$ cat src/rtl/wb_regbank_writer.sv
// Writeback stage: selects the writeback value, updates the 16x32 register bank and flags,
// serves two bypassed decode read ports, and emits a registered forwarding record.
module wb_regbank_writer #(
  parameter int DATA_W = 32,
  parameter int ADDR_W = 4,
  parameter int NFLAGS = 3
) (
  input  logic              CLK,
  input  logic              RESET,
  input  logic              ENABLE,
  input  logic [ADDR_W-1:0] wb_WC,
  input  logic [DATA_W-1:0] wb_PC,
  input  logic [DATA_W-1:0] wb_PR,
  input  logic [DATA_W-1:0] wb_alu_res,
  input  logic [1:0]        wb_S_MXRB,
  input  logic              wb_W_RB,
  input  logic [NFLAGS-1:0] wb_W_RF,
  input  logic [NFLAGS-1:0] wb_flags,
  input  logic [ADDR_W-1:0] rd_RA,
  input  logic [ADDR_W-1:0] rd_RB,
  output logic [DATA_W-1:0] rd_A,
  output logic [DATA_W-1:0] rd_B,
  output logic [NFLAGS-1:0] flags,
  output logic              fwd_valid,
  output logic [ADDR_W-1:0] fwd_WC,
  output logic [DATA_W-1:0] fwd_data,
  output logic [31:0]       retire_cnt,
  output logic              err_sel
);

  localparam int NREGS = 1 << ADDR_W;

  typedef enum logic [1:0] {
    SEL_ALU     = 2'b00,
    SEL_MEM     = 2'b01,
    SEL_PC      = 2'b10,
    SEL_ILLEGAL = 2'b11
  } wb_sel_e;

  logic [DATA_W-1:0] bank [NREGS];
  logic [DATA_W-1:0] wb_data;
  logic              we;
  logic              sel_illegal;
  logic              retire;

  // NOTE: every variable gets a default before the case so no latch is inferred.
  always_comb begin
    wb_data = '0;
    case (wb_sel_e'(wb_S_MXRB))
      SEL_ALU: wb_data = wb_alu_res;
      SEL_MEM: wb_data = wb_PR;
      SEL_PC:  wb_data = wb_PC;
      default: wb_data = '0;
    endcase
  end

  assign sel_illegal = ENABLE & wb_W_RB & (wb_S_MXRB == SEL_ILLEGAL);
  assign we          = ENABLE & wb_W_RB & (wb_S_MXRB != SEL_ILLEGAL);
  assign retire      = ENABLE & (we | (|wb_W_RF));

  // Write-through bypass: decode sees the value being written this cycle.
  assign rd_A = (we && rd_RA == wb_WC) ? wb_data : bank[rd_RA];
  assign rd_B = (we && rd_RB == wb_WC) ? wb_data : bank[rd_RB];

  // NOTE: the bank is reset because reads after reset must return zero; this keeps it in flops, not RAM.
  always_ff @(posedge CLK or posedge RESET) begin
    if (RESET) begin
      for (int i = 0; i < NREGS; i++) bank[i] <= '0;
    end else if (we) begin
      bank[wb_WC] <= wb_data;
    end
  end

  // NOTE: sequential state uses non-blocking assignments so every flop samples pre-edge values.
  always_ff @(posedge CLK or posedge RESET) begin
    if (RESET) begin
      flags      <= '0;
      fwd_valid  <= 1'b0;
      fwd_WC     <= '0;
      fwd_data   <= '0;
      retire_cnt <= '0;
      err_sel    <= 1'b0;
    end else begin
      fwd_valid <= we;
      if (we) begin
        fwd_WC   <= wb_WC;
        fwd_data <= wb_data;
      end
      if (ENABLE) begin
        for (int i = 0; i < NFLAGS; i++)
          if (wb_W_RF[i]) flags[i] <= wb_flags[i];
      end
      if (retire)      retire_cnt <= retire_cnt + 32'd1;
      if (sel_illegal) err_sel    <= 1'b1;
    end
  end

endmodule
$ cat config.mk
export PLATFORM = asap7
export DESIGN_NAME = wb_regbank_writer
export DESIGN_NICKNAME = d
export VERILOG_FILES = /design/src/rtl/wb_regbank_writer.sv
export SDC_FILE = /design/constraint.sdc
export NUM_CORES = 2
export LEC_CHECK = 0
export BUFFER_PORTS_ARGS = -buffer_cell BUFx2_ASAP7_75t_R
export CAP_MARGIN = 10
export CORE_AREA = 3 3 31.2 42.6
export CORNER = TC
export CTS_BUF_LIST = BUFx4_ASAP7_75t_R
export DETAILED_ROUTE_END_ITERATION = 10
export DIE_AREA = 0 0 34.2 45.6
export GPL_ROUTABILITY_DRIVEN = 0
export PLACE_DENSITY = 0.8
export SLEW_MARGIN = 20
export SYNTH_ARGS = -nofsm -noshare
export SYNTH_HDL_FRONTEND = slang
export SYNTH_SLANG_ARGS = --single-unit
$ cat constraint.sdc
# times in ps, capacitances in fF
create_clock -name CLK -period 2440 [get_ports CLK]
set_input_delay 488 -clock CLK [delete_from_list [all_inputs] [get_ports CLK]]
set_output_delay 488 -clock CLK [all_outputs]
set_load 5 [all_outputs]
==> run metrics <==
worst ir drop on vdd=0.000542 V; Seq/Total Area, Yosys=0.403; PwrDens=1580 mW/mm²; R2R Setup Slk=2120 ps; CP Max Fanout=59; crit share post-route=0.639; Logic pwr share=0.344; core area=0.00110 mm²; PostCTS Resize Cnt=0; Critical Path Sink Type=output port; minimum clock period=1559 ps; Worst Max-Slew Pin Slew=282 ps; Wirelength per Cell=2.96 µm; Post-DRT Antenna Nets=0; Mapped Cells=4160; Critical path buffers and inverters=3; setup repair bufs after CTS=0; vias in the first global route=36.8k; first-pass GRT wire length=22.1 mm; Startpoint Class=input port; net switching power=0.318 mW; Post-Synthesis Cell Area=550 µm²; Synth-to-Final Area Change=8.05%; gr ovfl total=0; R2R Path Start=retire_cnt[8]; Overall Power=0.941 mW; FP Rows=145; WP data arrival=1071 ps; final setup violation count=0; flops & latches, synth=585; vias=42.6k; effective utilization at floorplan=0.500; Root Driver=BUFx4; Final Non-Filler Cells=5155; gr usage total=0.112; n_diodes=0; DP Wirelength=9.07 mm; htree depth=3; Slowest Stage Delay on Critical Path=120 ps; pin count of the biggest net entering global routing=129; Hold Slack=67.8 ps; cells along the critical path=BUFx2 > NAND2x2 > BUFx3 > NAND2x2 > OR2x2 > AND2x2 > AO221x1 > BUFx2; WL final=15.2 mm; sw frac=0.338; required time worst endpoint=1952 ps; crit path launch=wb_S_MXRB[1]; Ports=257; Vias/cell=8.26; clk sinks=585; share of cells above drive strength 1=0.345; sequential cell area=222 µm²; placed cell count=4984; 1st-pass router iterations=5; Reg power frac=0.438; Clock power frac=0.219; Slew HR=0.118; status=completed; RSZ-0062 raised after global routing=false; Die ar.=0.00156 mm²; Post-CTS Hold Fix Bufs=0; final max-slew violation count=0; Post-layout nets=4856; fillers=5643; fmax=642 MHz; port bufs=256; Multi-input gate area=278 µm²; Ys Warns=1; Setup CP Type=in -> out; DRC=0; CTS buffer count=99; Clock Latency Late Sink=120 ps; max cap viols=0; syn_area_per_cell=0.132 µm²; Fin. Hold Viols=0; Max Root-Sink Buffers=3; P_leak=402 nW; CTS tree=done; Chip Width=34.2 µm; count of cell types in the netlist=29; post-route setup TNS=0 ps; Int Pwr=0.623 mW; hold_sp=retire_cnt[31]; die height=45.6 µm; starting DRC count in detailed routing=1215; slowest cell on the critical path=OR2x2; HP Class=reg -> reg; CTS clk-pin slew, worst paths=16 ps; CP delay by family, top=simple AND/OR/NAND/NOR gates; clock skew=9.66 ps
[power groups by stage]
stage          Sequential [mW]  Combinational [mW]  Clock (mW)
5_1_grt                  0.415               0.338       0.216
3_5_place_dp             0.417               0.319           0
3_3_place_gp             0.417               0.315           0
4_1_cts                  0.411               0.320       0.206
2_1_floorplan            0.421               0.282           0
6_report                 0.412               0.324       0.206
[final cells by class]
class / instances / area share
Clock inverter: 22 / 0.00238
Tie cell: 585 / 0.0430
Inverter: 342 / 0.0254
Tap cell: 363 / 0.0178
Multi-Input combinational cell: 2804 / 0.467
Sequential cell: 585 / 0.373
Clock buffer: 135 / 0.0232
Timing Repair Buffer: 319 / 0.0483
[worst reg2reg max path, stage by stage, from the launching register on]
cell and delay (ps):
DFFASRHQNx1 98, OR4x1 64, OR3x1 50, OR5x1 54
XNOR2x2 31
[synth_stat cells (all sizes together)]
cell type / instances / share of area
AND2: 77 / 0.012
AND4: 62 / 0.011
AO21: 136 / 0.022
AO22: 32 / 0.0076
AO221: 64 / 0.017
AOI22: 1 / 0.00026
BUF: 428 / 0.065
DFFASRHQN: 585 / 0.40
INV: 342 / 0.027
NAND2: 1001 / 0.16
NOR2: 36 / 0.0057
OA21: 583 / 0.11
OA211: 482 / 0.10
OAI21: 4 / 0.00085
OR2: 6 / 0.00095
OR3: 244 / 0.039
OR4: 29 / 0.0054
OR5: 11 / 0.0023
TIEHI: 1 / 0.000079
XNOR2: 28 / 0.0086
XOR2: 8 / 0.0023
[routing by layer]
metal / track usage / vias up / routed length [µm]
M7: 0 / - / 0
M6: 0 / 0 / 25
M5: 0.0265 / 10 / 482
M4: 0.0464 / 388 / 2800
M3: 0.218 / 4001 / 7080
M2: 0.258 / 23500 / 4850
M1: - / 14700 / -
[path summary, 6_finish.rpt]
check / endpoint / cells past startpoint
setup / recovery: rd_B[23] / 8
hold / removal: retire_cnt[31] / 2
setup reg to reg: retire_cnt[30] / 4
hold reg to reg: retire_cnt[31] / 2
max in group asynchronous: bank[175] / 4
min in group asynchronous: bank[307] / 2
[cell usage in the layout (no fill, tap or decap), drive strengths merged]
| cell type | synthesis | routed |
|---|---|---|
| BUF | 428 | 454 |
| INV | 342 | 364 |
| AND2 | 77 | 77 |
| AO221 | 64 | 64 |
| AO22 | 32 | 32 |
| DFFASRHQN | 585 | 585 |
| OA211 | 482 | 482 |
| OR5 | 11 | 11 |
| OR2 | 6 | 6 |
| XOR2 | 8 | 8 |
| AND4 | 62 | 62 |
| AOI22 | 1 | 1 |
| XNOR2 | 28 | 28 |
| OAI21 | 4 | 4 |
| NOR2 | 36 | 36 |
| OR4 | 29 | 29 |
| NAND2 | 1001 | 1001 |
| TIEHI | 1 | 585 |
| OA21 | 583 | 583 |
| AO21 | 136 | 136 |
| OR3 | 244 | 244 |
[cell families after synthesis]
kind of cell           synth area share
flip-flops                        0.403
XOR/XNOR                         0.0109
buffers and inverters            0.0923
AND/OR/NAND/NOR                   0.236
other                         0.0000795
AO/OA/AOI/OAI                     0.258
[registers in the layout, summed over array words and instances, names as in the netlist]
name and cells:
bank 512, err_sel 1, flags 3, fwd_WC 4, fwd_data 32, fwd_valid 1
retire_cnt 32
[through the flow]
stage / cell area (µm²) / setup WS, ps / utilization
after global placement: 575 / 896 / 0.522
final: 595 / 881 / 0.540
after detailed placement: 575 / 894 / 0.522
after global routing: 595 / 863 / 0.540
after floorplan: 576 / 315 / -
after CTS: 590 / 892 / 0.536
Power figures use the tool's default switching activity.
